==> src/rtl/arith_pkg.sv <==
// Shared state encodings and default width for the sequenced arithmetic blocks.
package arith_pkg;

    localparam int DEFAULT_WIDTH = 8;

    typedef enum logic [1:0] {
        ST_IDLE = 2'd0,
        ST_BUSY = 2'd1,
        ST_DONE = 2'd2
    } state_t;

endpackage

==> src/rtl/full_subtractor.sv <==
// Single-bit full subtractor cell: difference = a - b - cin, with borrow out.
module full_subtractor (
    input  logic a,
    input  logic b,
    input  logic cin,
    output logic difference,
    output logic borrow
);

    assign difference = a ^ b ^ cin;
    assign borrow     = (~a & b) | (~(a ^ b) & cin);

endmodule

==> src/rtl/serial_subtract_ctrl.sv <==
// Bit-serial a - b - bin: one full_subtractor cell is reused over WIDTH cycles, LSB first.
// Result flags are registered on entry to DONE and held until the next completed operation.
//
//   state   | meaning
//   --------+------------------------------------------------------------
//   ST_IDLE | ready for a new operation; start loads operands
//   ST_BUSY | one bit processed per edge, cnt tracks the bit index
//   ST_DONE | one-cycle done pulse; diff/bout/zero just updated
module serial_subtract_ctrl
    import arith_pkg::*;
#(
    parameter int WIDTH = DEFAULT_WIDTH
) (
    input  logic             clk,
    input  logic             rst_n,
    input  logic             start,
    input  logic [WIDTH-1:0] a,
    input  logic [WIDTH-1:0] b,
    input  logic             bin,
    output logic             ready,
    output logic             busy,
    output logic             done,
    output logic [WIDTH-1:0] diff,
    output logic             bout,
    output logic             zero
);

    localparam int CNT_W = $clog2(WIDTH);
    localparam logic [CNT_W-1:0] CNT_LAST = CNT_W'(WIDTH - 1);

    state_t             state_q, state_d;
    logic [WIDTH-1:0]   a_sh_q, a_sh_d;
    logic [WIDTH-1:0]   b_sh_q, b_sh_d;
    logic [WIDTH-1:0]   diff_sh_q, diff_sh_d;
    logic               brw_q, brw_d;
    logic [CNT_W-1:0]   cnt_q, cnt_d;
    logic [WIDTH-1:0]   diff_q, diff_d;
    logic               bout_q, bout_d;
    logic               zero_q, zero_d;

    logic               fs_diff;
    logic               fs_borrow;

    full_subtractor u_fs (
        .a          (a_sh_q[0]),
        .b          (b_sh_q[0]),
        .cin        (brw_q),
        .difference (fs_diff),
        .borrow     (fs_borrow)
    );

    always_comb begin
        state_d   = state_q;
        a_sh_d    = a_sh_q;
        b_sh_d    = b_sh_q;
        diff_sh_d = diff_sh_q;
        brw_d     = brw_q;
        cnt_d     = cnt_q;
        diff_d    = diff_q;
        bout_d    = bout_q;
        zero_d    = zero_q;

        case (state_q)
            ST_IDLE: begin
                if (start) begin
                    a_sh_d    = a;
                    b_sh_d    = b;
                    brw_d     = bin;
                    cnt_d     = '0;
                    diff_sh_d = '0;
                    state_d   = ST_BUSY;
                end
            end
            ST_BUSY: begin
                // Result bits enter at the MSB so after WIDTH shifts bit 0 sits at the LSB.
                diff_sh_d = {fs_diff, diff_sh_q[WIDTH-1:1]};
                a_sh_d    = {1'b0, a_sh_q[WIDTH-1:1]};
                b_sh_d    = {1'b0, b_sh_q[WIDTH-1:1]};
                brw_d     = fs_borrow;
                if (cnt_q == CNT_LAST) begin
                    cnt_d   = '0;
                    diff_d  = diff_sh_d;
                    bout_d  = fs_borrow;
                    zero_d  = ~|diff_sh_d;
                    state_d = ST_DONE;
                end else begin
                    cnt_d = cnt_q + CNT_W'(1);
                end
            end
            ST_DONE: begin
                state_d = ST_IDLE;
            end
            default: begin
                state_d = ST_IDLE;
            end
        endcase
    end

    always_ff @(posedge clk) begin
        if (!rst_n) begin
            state_q   <= ST_IDLE;
            a_sh_q    <= '0;
            b_sh_q    <= '0;
            diff_sh_q <= '0;
            brw_q     <= 1'b0;
            cnt_q     <= '0;
            diff_q    <= '0;
            bout_q    <= 1'b0;
            zero_q    <= 1'b0;
        end else begin
            state_q   <= state_d;
            a_sh_q    <= a_sh_d;
            b_sh_q    <= b_sh_d;
            diff_sh_q <= diff_sh_d;
            brw_q     <= brw_d;
            cnt_q     <= cnt_d;
            diff_q    <= diff_d;
            bout_q    <= bout_d;
            zero_q    <= zero_d;
        end
    end

    assign ready = (state_q == ST_IDLE);
    assign busy  = (state_q == ST_BUSY);
    assign done  = (state_q == ST_DONE);
    assign diff  = diff_q;
    assign bout  = bout_q;
    assign zero  = zero_q;

endmodule

==> config.mk <==
export PLATFORM = asap7
export DESIGN_NAME = serial_subtract_ctrl
export DESIGN_NICKNAME = d
export VERILOG_FILES = /design/src/rtl/arith_pkg.sv /design/src/rtl/full_subtractor.sv /design/src/rtl/serial_subtract_ctrl.sv
export SDC_FILE = /design/constraint.sdc
export NUM_CORES = 1
export LEC_CHECK = 0
export BUFFER_PORTS_ARGS = -buffer_cell BUFx2_ASAP7_75t_R
export CORE_MARGIN = 1.2
export CORE_UTILIZATION = 60
export CORNER = TC
export DETAILED_ROUTE_END_ITERATION = 10
export HOLD_SLACK_MARGIN = 15.0
export PLACE_DENSITY = 0.85
export SKIP_CTS_REPAIR_TIMING = 1
export SLEW_MARGIN = 20
export SYNTH_ARGS = -nofsm -noshare
export SYNTH_HDL_FRONTEND = slang
export SYNTH_SLANG_ARGS = --single-unit
==> constraint.sdc <==
# times in ps, capacitances in fF
create_clock -name clk -period 450 [get_ports clk]
set_input_delay 90 -clock clk [delete_from_list [all_inputs] [get_ports clk]]
set_output_delay 90 -clock clk [all_outputs]
set_load 2 [all_outputs]
==> results of run 1 <==
power groups by stage:
| stage | Clock (uW) | Sequential [uW] | Combinational, uW |
|---|---|---|---|
| global placement | 0 | 114 | 30.7 |
| global route | 81.8 | 109 | 33.3 |
| finish | 79.3 | 109 | 31.6 |
| floorplan | 0 | 114 | 26.1 |
| CTS | 79.3 | 109 | 31.6 |
| detailed placement | 0 | 114 | 31.4 |
cell type report:
class	count	area share [%]
multi-input combinational	117	39.65
clock buffer	8	3.631
timing repair buffer	35	8.734
tap	46	4.514
inverter	35	5.201
sequential	39	38.27
worst max path at each step:
| stage | from | endpoint | slack [ps] | cells past startpoint |
|---|---|---|---|---|
| finish | state_q[0] | busy | 128 | 4 |
| CTS | state_q[0] | busy | 129 | 4 |
| floorplan | state_q[0] | busy | 220 | 3 |
| global placement | rst_n | diff_sh_q[7] | 175 | 4 |
| detailed placement | rst_n | diff_sh_q[6] | 169 | 4 |
| global route | state_q[0] | busy | 115 | 4 |
cells by family (layout without fill, tap and decap cells):
logic type               after synthesis  count (layout)  synth area share (%)
AO/OA/AOI/OAI                         70              70                 28.98
buffers and inverters                 47              78                 9.773
AND/OR/NAND/NOR                       46              46                 16.14
flip-flops                            39              39                 44.32
adder cells (fa/ha/maj)                1               1                0.7955
stage by stage:
stage | cell area [sq um] | setup WS (ps) | total power (uW) | std cells | hold slack [ps]
2_1_floorplan | 25.66 | 220.1 | 139.6 | 203 | 55.73
3_3_place_gp | 28.64 | 174.5 | 144.4 | 272 | 57.78
3_5_place_dp | 28.64 | 169.5 | 145.2 | 272 | 57.95
4_1_cts | 29.71 | 128.8 | 220.2 | 280 | 57.38
5_1_grt | 29.71 | 115.3 | 224.5 | 280 | 60.37
6_report | 29.71 | 128.4 | 220.2 | 280 | 56.82
state kept, by name, indices dropped and copies added, names as in the netlist:
| signal | count |
|---|---|
| bout | 1 |
| diff_sh_q | 7 |
| zero | 1 |
| brw_q | 1 |
| diff | 8 |
| state_q | 2 |
| b_sh_q | 8 |
| cnt_q | 3 |
| a_sh_q | 8 |
layout by cell type (no fill, tap or decap):
cell | synthesis | routed
NOR2x2 | 1 | 1
OA21x2 | 32 | 32
FAx1 | 1 | 1
OAI21x1 | 1 | 1
INVx2 | 1 | 1
AND4x1 | 2 | 2
OA211x2 | 9 | 9
BUFx2 | 10 | 38
BUFx10 | 0 | 1
BUFx24 | 0 | 1
AO32x1 | 2 | 2
INVx1 | 34 | 34
OR2x2 | 1 | 1
AND3x1 | 20 | 20
NAND2x1 | 9 | 9
BUFx3 | 1 | 3
OAI22x1 | 7 | 7
AOI211x1 | 1 | 1
DFFHQNx1 | 39 | 39
OR4x2 | 1 | 1
OR3x1 | 4 | 4
AND2x2 | 8 | 8
AO21x1 | 18 | 18
critical path, cell delays in order, from the launching register on:
cell and delay (ps):
DFFHQNx1 73, INVx2 39, NAND2x1 26, INVx1 14, BUFx2 24
metal layers:
layer / track usage, % / wire length [um] / vias to the layer above
M3: 14.73 / 222 / 109
M5: 2.716 / 18 / 0
M6: 0 / 0 / 0
M4: 3.024 / 50 / 18
M7: 0 / 0 / -
M1: - / - / 740
M2: 17.54 / 182 / 962
==> out/results.ini, run 1 <==
[status]
status=finished, final reports clean

[grt]
grt_pass1_vias=1767
grt_remaining_overflow=0
grt_usage_pct=7.758
grt_max_degree=35
grt_pass1_wl_um=792

[timing]
slew_viol_final=0
min_period_ps=321.6
max_slew_margin_pct=65.51
tns_ps=0
hold_viol_final=0
finClkSkew_ps=6.093
setup_viol=0
rsz0062_at_grt=no
post-route-period-util_pct=71.46
tightest_slew_ps=110.4
fmax_ghz=3.110

[critical_path]
cp_data_arrival_time_ps=232
reg2reg_depth=6
r2r-end=zero
worstPathRequired_ps=360
end_kind=primary output
crit_fanout=19
r2r_setup_slack_ps=184
crit_type=reg2out
cp-start-kind=flip-flop
r2r-start=b_sh_q[0]

[detailed_routing]
drtPass1Iterations=2
detail_route.wirelength_um=474
drt-initial-drc-count=52
wl_per_cell_um=1.693
vias=1829
viasPerCell=6.532
ant_nets=0
drc=0

[final_layout]
fill_cells=200
drive_gt1_share_pct=41.03
syn_to_final_growth_pct=15.79
layout.nets=254
antenna-diode-count=0
post-route-util_pct=73.84
seq_area_sq_um=11.37
multiInputGateArea_sq_um=11.78

[clock_tree]
cts_tree=built
cts_buffers=5
insertion_delay_ps=55
cts.sinks=39
clkTransAtPathRegs_ps=39
cts_max_path_buffers=2
htree_levels=2
clockRootBuffer=BUFx2

[synthesis]
ys_types=22
synth_area_leaders=DFFHQNx1 44%, OA21x2 13%, AND3x1 6.8%
synthDominantCellAreaShare_pct=44.32
synth_commonest_cells=39 x DFFHQNx1, 34 x INVx1, 32 x OA21x2
synth_area_leader_cell=DFFHQNx1
ys_async_sr_fraction_pct=0
synthCells=203
synth_ff_type=DFFHQNx1
synth_nets=224
ys_warn_count=1
ys_ff_latch=39
post_synth.cell_area_avg_sq_um=0.1264
synth_most_common_cell=DFFHQNx1
netlist_area_sq_um=25.66
ys_seq_area_share_pct=44.32

[placement]
io_buffers=32
hpwl_um=342.7
place_congestion=0.4916

[floorplan]
ios=33
rows=23
core_area_sq_um=40.24
start_util_pct=63.77
die_x_um=8.939
die_area_sq_um=79.91
die_h_um=8.939

[power_and_ir_drop]
swShare_pct=23.73
p_leak_uw=0.02681
switching_power_uw=52.25
p_comb_share_pct=14.4
p_seq_share_pct=49.6
power.share.clock_pct=36.0
power.density_nw_per_um2=7410
p_int_uw=167.9
peakVddDrop_v=0.002345

[worst_hold_path]
holdCritStartpoint=cnt_q[2]
hold_class=reg2reg
min_path_cells=1
hold_end=cnt_q[2]

[run]
maxCapViolCount=0

No activity file was read; power rests on OpenSTA's default activity.
==> run 2, diff against run 1 <==
--- a/config.mk
+++ b/config.mk
@@ -7,11 +7,11 @@
 export LEC_CHECK = 0
 export BUFFER_PORTS_ARGS = -buffer_cell BUFx2_ASAP7_75t_R
 export CORE_MARGIN = 1.2
-export CORE_UTILIZATION = 60
+export CORE_UTILIZATION = 51
 export CORNER = TC
 export DETAILED_ROUTE_END_ITERATION = 10
 export HOLD_SLACK_MARGIN = 15.0
-export PLACE_DENSITY = 0.85
+export PLACE_DENSITY = 0.77
 export SKIP_CTS_REPAIR_TIMING = 1
 export SLEW_MARGIN = 20
 export SYNTH_ARGS = -nofsm -noshare
==> constraint.sdc (replaced) <==
# times in ps, capacitances in fF
create_clock -name clk -period 290 [get_ports clk]
set_input_delay 58 -clock clk [delete_from_list [all_inputs] [get_ports clk]]
set_output_delay 58 -clock clk [all_outputs]
set_load 2 [all_outputs]
==> out/results.ini, run 2 (same netlist as run 1, synthesis figures left out) <==
[grt]
grt_max_degree=23  ; -34%
grt_remaining_overflow=0  ; unchanged
grt_pass1_vias=1719  ; -2.7%
grt_pass1_wl_um=756  ; -4.5%
grt_usage_pct=6.515  ; -1.2 points

[timing]
min_period_ps=277.5
tns_ps=0  ; unchanged
finClkSkew_ps=5.271  ; -0.8221 ps
hold_viol_final=0  ; unchanged
post-route-period-util_pct=95.69
holdWs_ps=31.57  ; -25.24 ps
rsz0062_at_grt=no
tightest_slew_ps=108.4  ; -1.962 ps
setup_ws_ps=12.50  ; -115.9 ps
max_slew_margin_pct=66.12  ; +0.61 points
fmax_ghz=3.604
setup_viol=0  ; unchanged
slew_viol_final=0  ; unchanged

[placement]
hpwl_um=318.6  ; -7.0%
pre_cts_ws_ps=35.87  ; -133.6 ps
io_buffers=32  ; unchanged
placed_cell_area_sq_um=29.01  ; +1.3%
place_congestion=0.5206  ; +5.9%

[final_layout]
syn_to_final_growth_pct=17.73
layout_commonest_cell=DFFHQNx1
final_cell_mix=39 x DFFHQNx1, 37 x BUFx2, 34 x INVx1
antenna-diode-count=0  ; unchanged
fill_cells=266  ; +33%
layout.nets=259  ; +2.0%
finish.instance_area_sq_um=30.21  ; +1.7%
drive_gt1_share_pct=42.26  ; +1.2 points

[clock_tree]
htree_levels=2  ; unchanged
cts_max_path_buffers=2  ; unchanged
cts_buffers=5  ; unchanged
cts_tree=built
clkTransAtPathRegs_ps=37  ; -2 ps
clockRootBuffer=BUFx2
cts.sinks=39  ; unchanged
insertion_delay_ps=54  ; about the same

[critical_path]
crit_type=reg2out
cpMaxStageDelayCell=DFFHQNx1
cp-start-kind=flip-flop
r2r_setup_slack_ps=15  ; -169 ps
worstPathRequired_ps=232  ; -128 ps
crit_buf_inv=4  ; +1
cp_top_family=flip-flops
cp_data_arrival_time_ps=220  ; -12 ps
critPathMaxStageDelay_ps=76  ; +3 ps
crit_fanout=8  ; -11
worstPathCellList=INVx3, BUFx6f, NAND2x1, INVx1, BUFx2
end_kind=primary output

[floorplan]
start_util_pct=54.15  ; -9.6 points
die_h_um=9.493  ; +6.2%
die_area_sq_um=90.12  ; +13%
core_area_sq_um=47.39  ; +18%
die_x_um=9.493  ; +6.2%
rows=25  ; +8.7%
ios=33  ; unchanged

[detailed_routing]
wl_per_cell_um=1.557  ; -8.0%
vias=1818  ; -0.60%
drt-initial-drc-count=16  ; -69%
ant_nets=0  ; unchanged
detail_route.wirelength_um=450  ; -5.1%
drtPass1Iterations=2  ; unchanged
drc=0  ; unchanged
viasPerCell=6.291  ; -3.7%

[worst_hold_path]
hold_class=in2reg

[run]
maxCapViolCount=0  ; unchanged

[status]
status=finished, final reports clean

[power_and_ir_drop]
power.density_nw_per_um2=10900  ; +47%
p_leak_uw=0.02747  ; +2.5%
peakVddDrop_v=0.002873  ; +23%
power_uw=329.4  ; +50%

run 2: layout make-up:
type | instances | area, sq um | area share, %
Sequential cell | 39 | 11.37 | 37.64
Tap cell | 50 | 1.458 | 4.826
Multi-Input combinational cell | 117 | 11.78 | 39.00
Clock inverter | 2 | 0.1458 | 0.4826
Inverter | 35 | 1.560 | 5.164
Clock buffer | 6 | 0.8019 | 2.654
Timing Repair Buffer | 40 | 3.091 | 10.23
run 2: power by group:
part | leakage (uW) | internal (uW) | total [uW] | switching [uW]
clock network | 0.00121 | 54.6 | 109 | 54.9
registers | 0.00868 | 166 | 170 | 3.49
logic | 0.0176 | 26.2 | 50.3 | 24.1
run 2: metal layers:
layer / share of wire [%] / routed length (um) / global-route usage [%]
M2: 46 / 206 / 16.07
M3: 42 / 188 / 11.26
M4: 9.8 / 44 / 2.877
M5: 2.4 / 11 / 1.662
M6: 0 / 0 / 0
M7: 0 / 0 / 0
run 2: worst reg2reg max path: cells and delay by family (launching register included):
family / cells / stage delay (ps)
AO/OA/AOI/OAI: 2 / 82
buffers and inverters: 2 / 46
flip-flops: 1 / 76
AND/OR/NAND/NOR: 1 / 55
run 2: worst paths after layout:
path | from | end | cells after the start
max | state_q[0] | busy | 5
min | start | cnt_q[2] | 3
max reg2reg | state_q[0] | diff_sh_q[6] | 5
min reg2reg | diff_sh_q[1] | diff_sh_q[1] | 1
run 2: per-stage QoR:
step / utilization, % / instances
after floorplan: - / 203
after global routing: 63.75 / 289
after CTS: 63.23 / 287
after global placement: 61.23 / 279
after detailed placement: 61.23 / 279
final: 63.75 / 289
==> run 3, diff against run 2 <==
--- a/config.mk
+++ b/config.mk
@@ -7,11 +7,10 @@
 export LEC_CHECK = 0
 export BUFFER_PORTS_ARGS = -buffer_cell BUFx2_ASAP7_75t_R
 export CORE_MARGIN = 1.2
-export CORE_UTILIZATION = 51
+export CORE_UTILIZATION = 32
 export CORNER = TC
 export DETAILED_ROUTE_END_ITERATION = 10
 export HOLD_SLACK_MARGIN = 15.0
-export PLACE_DENSITY = 0.77
 export SKIP_CTS_REPAIR_TIMING = 1
 export SLEW_MARGIN = 20
 export SYNTH_ARGS = -nofsm -noshare
==> out/results.ini, run 3 (same netlist as run 1, synthesis figures left out) <==
[critical_path]
r2r-end=diff_sh_q[4]
r2r_setup_slack_ps=34  ; +18 ps
r2r-start=state_q[0]
cp_data_arrival_time_ps=216  ; -3 ps
cp_num_cells=3  ; -2
setup.worst_path.start=state_q[1]
cp_top_family=flip-flops
crit_fanout=11  ; +3
crit_type=reg2out
end_kind=primary output
crit_buf_inv=2  ; -2
worstPathCellList=INVx2, AND2x2, BUFx2
critPathMaxStageDelay_ps=88  ; +12 ps
cp-start-kind=flip-flop
reg2reg_depth=4  ; -1
cpMaxStageDelayCell=DFFHQNx2
crit_end=done
worstPathRequired_ps=232  ; about the same

[detailed_routing]
ant_nets=0  ; unchanged
vias=1834  ; +0.88%
wl_per_cell_um=1.573  ; +1.0%
detail_route.wirelength_um=472  ; +4.9%
viasPerCell=6.113  ; -2.8%
drc=0  ; unchanged
drt-initial-drc-count=55  ; +39
drtPass1Iterations=2  ; unchanged

[timing]
fmax_ghz=3.646  ; +1.2%
max_slew_margin_pct=65.31  ; -0.81 points
hold_viol_final=0  ; unchanged
tightest_slew_ps=111.0  ; +2.588 ps
min_period_ps=274.2  ; -3.254 ps
slew_viol_final=0  ; unchanged
tns_ps=0  ; unchanged
rsz0062_at_grt=no
setup_viol=0  ; unchanged
post-route-period-util_pct=94.57  ; -1.1 points
finClkSkew_ps=6.503  ; +1.231 ps

[clock_tree]
cts_buffers=5  ; unchanged
cts_tree=built
insertion_delay_ps=54  ; about the same
cts_max_path_buffers=2  ; unchanged
htree_levels=2  ; unchanged
clockRootBuffer=BUFx2
clkTransAtPathRegs_ps=33  ; -4 ps
cts.sinks=39  ; unchanged

[floorplan]
die_h_um=11.35  ; +20%
rows=32  ; +28%
core_area_sq_um=76.98  ; +62%
start_util_pct=33.33  ; -21 points
ios=33  ; unchanged
die_x_um=11.35  ; +20%
die_area_sq_um=128.9  ; +43%

[power_and_ir_drop]
peakVddDrop_v=0.002284  ; -21%
power.density_nw_per_um2=10350  ; -5.1%
power_uw=311.8  ; -5.3%
p_leak_uw=0.02655  ; -3.3%

[grt]
grt_remaining_overflow=0  ; unchanged
grt_pass1_vias=1695  ; -1.4%
grt_pass1_wl_um=770  ; +1.9%
grt_usage_pct=4.729  ; -1.8 points
grt_max_degree=20  ; -13%

[placement]
io_buffers=32  ; unchanged
dpl.cell_count=292  ; +4.7%
hpwl_um=332.9  ; +4.5%
place_congestion=0.5276  ; +1.3%
placed_cell_area_sq_um=29.34  ; +1.1%

[status]
status=finished, final reports clean

[final_layout]
drive_gt1_share_pct=42.37  ; +0.11 points
antenna-diode-count=0  ; unchanged
layout.nets=256  ; -1.2%
fill_cells=397  ; +49%
finish.instance_area_sq_um=30.12  ; -0.29%
layout_commonest_cell=DFFHQNx1
final_cell_mix=38 x DFFHQNx1, 37 x BUFx2, 33 x INVx1
syn_to_final_growth_pct=17.39
final_cells=300  ; +3.8%

[worst_hold_path]
holdCritStartpoint=start
hold_class=in2reg

[run]
maxCapViolCount=0  ; unchanged

==> run 3: layout make-up <==
class	instances	area, sq um	share of cell area [%]
Timing Repair Buffer	37	2.770	9.197
Clock inverter	1	0.07290	0.2420
Inverter	35	1.560	5.179
Sequential cell	39	11.39	37.80
Tap cell	64	1.866	6.196
Clock buffer	7	0.6853	2.275
Multi-Input combinational cell	117	11.78	39.11
==> run 3: metrics by stage <==
stage | utilization [%] | hold WS [ps] | setup slack (ps)
floorplan | - | 55.73 | 61.60
global placement | 38.11 | 58.63 | 38.81
detailed placement | 38.11 | 58.42 | 35.61
CTS | 39.09 | 34.10 | -15.38
global route | 39.13 | 32.21 | 5.766
finish | 39.13 | 36.09 | 15.75
==> run 3: power breakdown <==
group / total [uW] / leakage [uW] / switching [uW] / internal [uW]
logic: 49.1 / 0.0170 / 23.6 / 25.5
registers: 169 / 0.00873 / 3.34 / 166
clock network: 93.2 / 0.000861 / 53.5 / 39.7
==> run 3: metal layers <==
metal / up-vias / routed length [um] / global-route usage (%)
M6: 0 / 0 / 0
M2: 969 / 206 / 10.96
M7: - / 0 / 0
M3: 97 / 199 / 7.954
M5: 0 / 22 / 2.104
M1: 744 / - / -
M4: 24 / 43 / 2.381
==> run 3: worst reg2reg max path: stages, from the launching register on <==
cell and delay (ps):
DFFHQNx1 75, INVx2 24, OAI21x1 60, NAND2x1 55
OAI22x1 26
==> run 3: worst min-delay path by stage <==
| stage | to | depth (start not counted) |
|---|---|---|
| after CTS | cnt_q[2] | 3 |
| after floorplan | cnt_q[2] | 1 |
| final | cnt_q[2] | 3 |
| after detailed placement | diff_sh_q[1] | 1 |
| after global placement | cnt_q[2] | 1 |
| after global routing | cnt_q[2] | 3 |
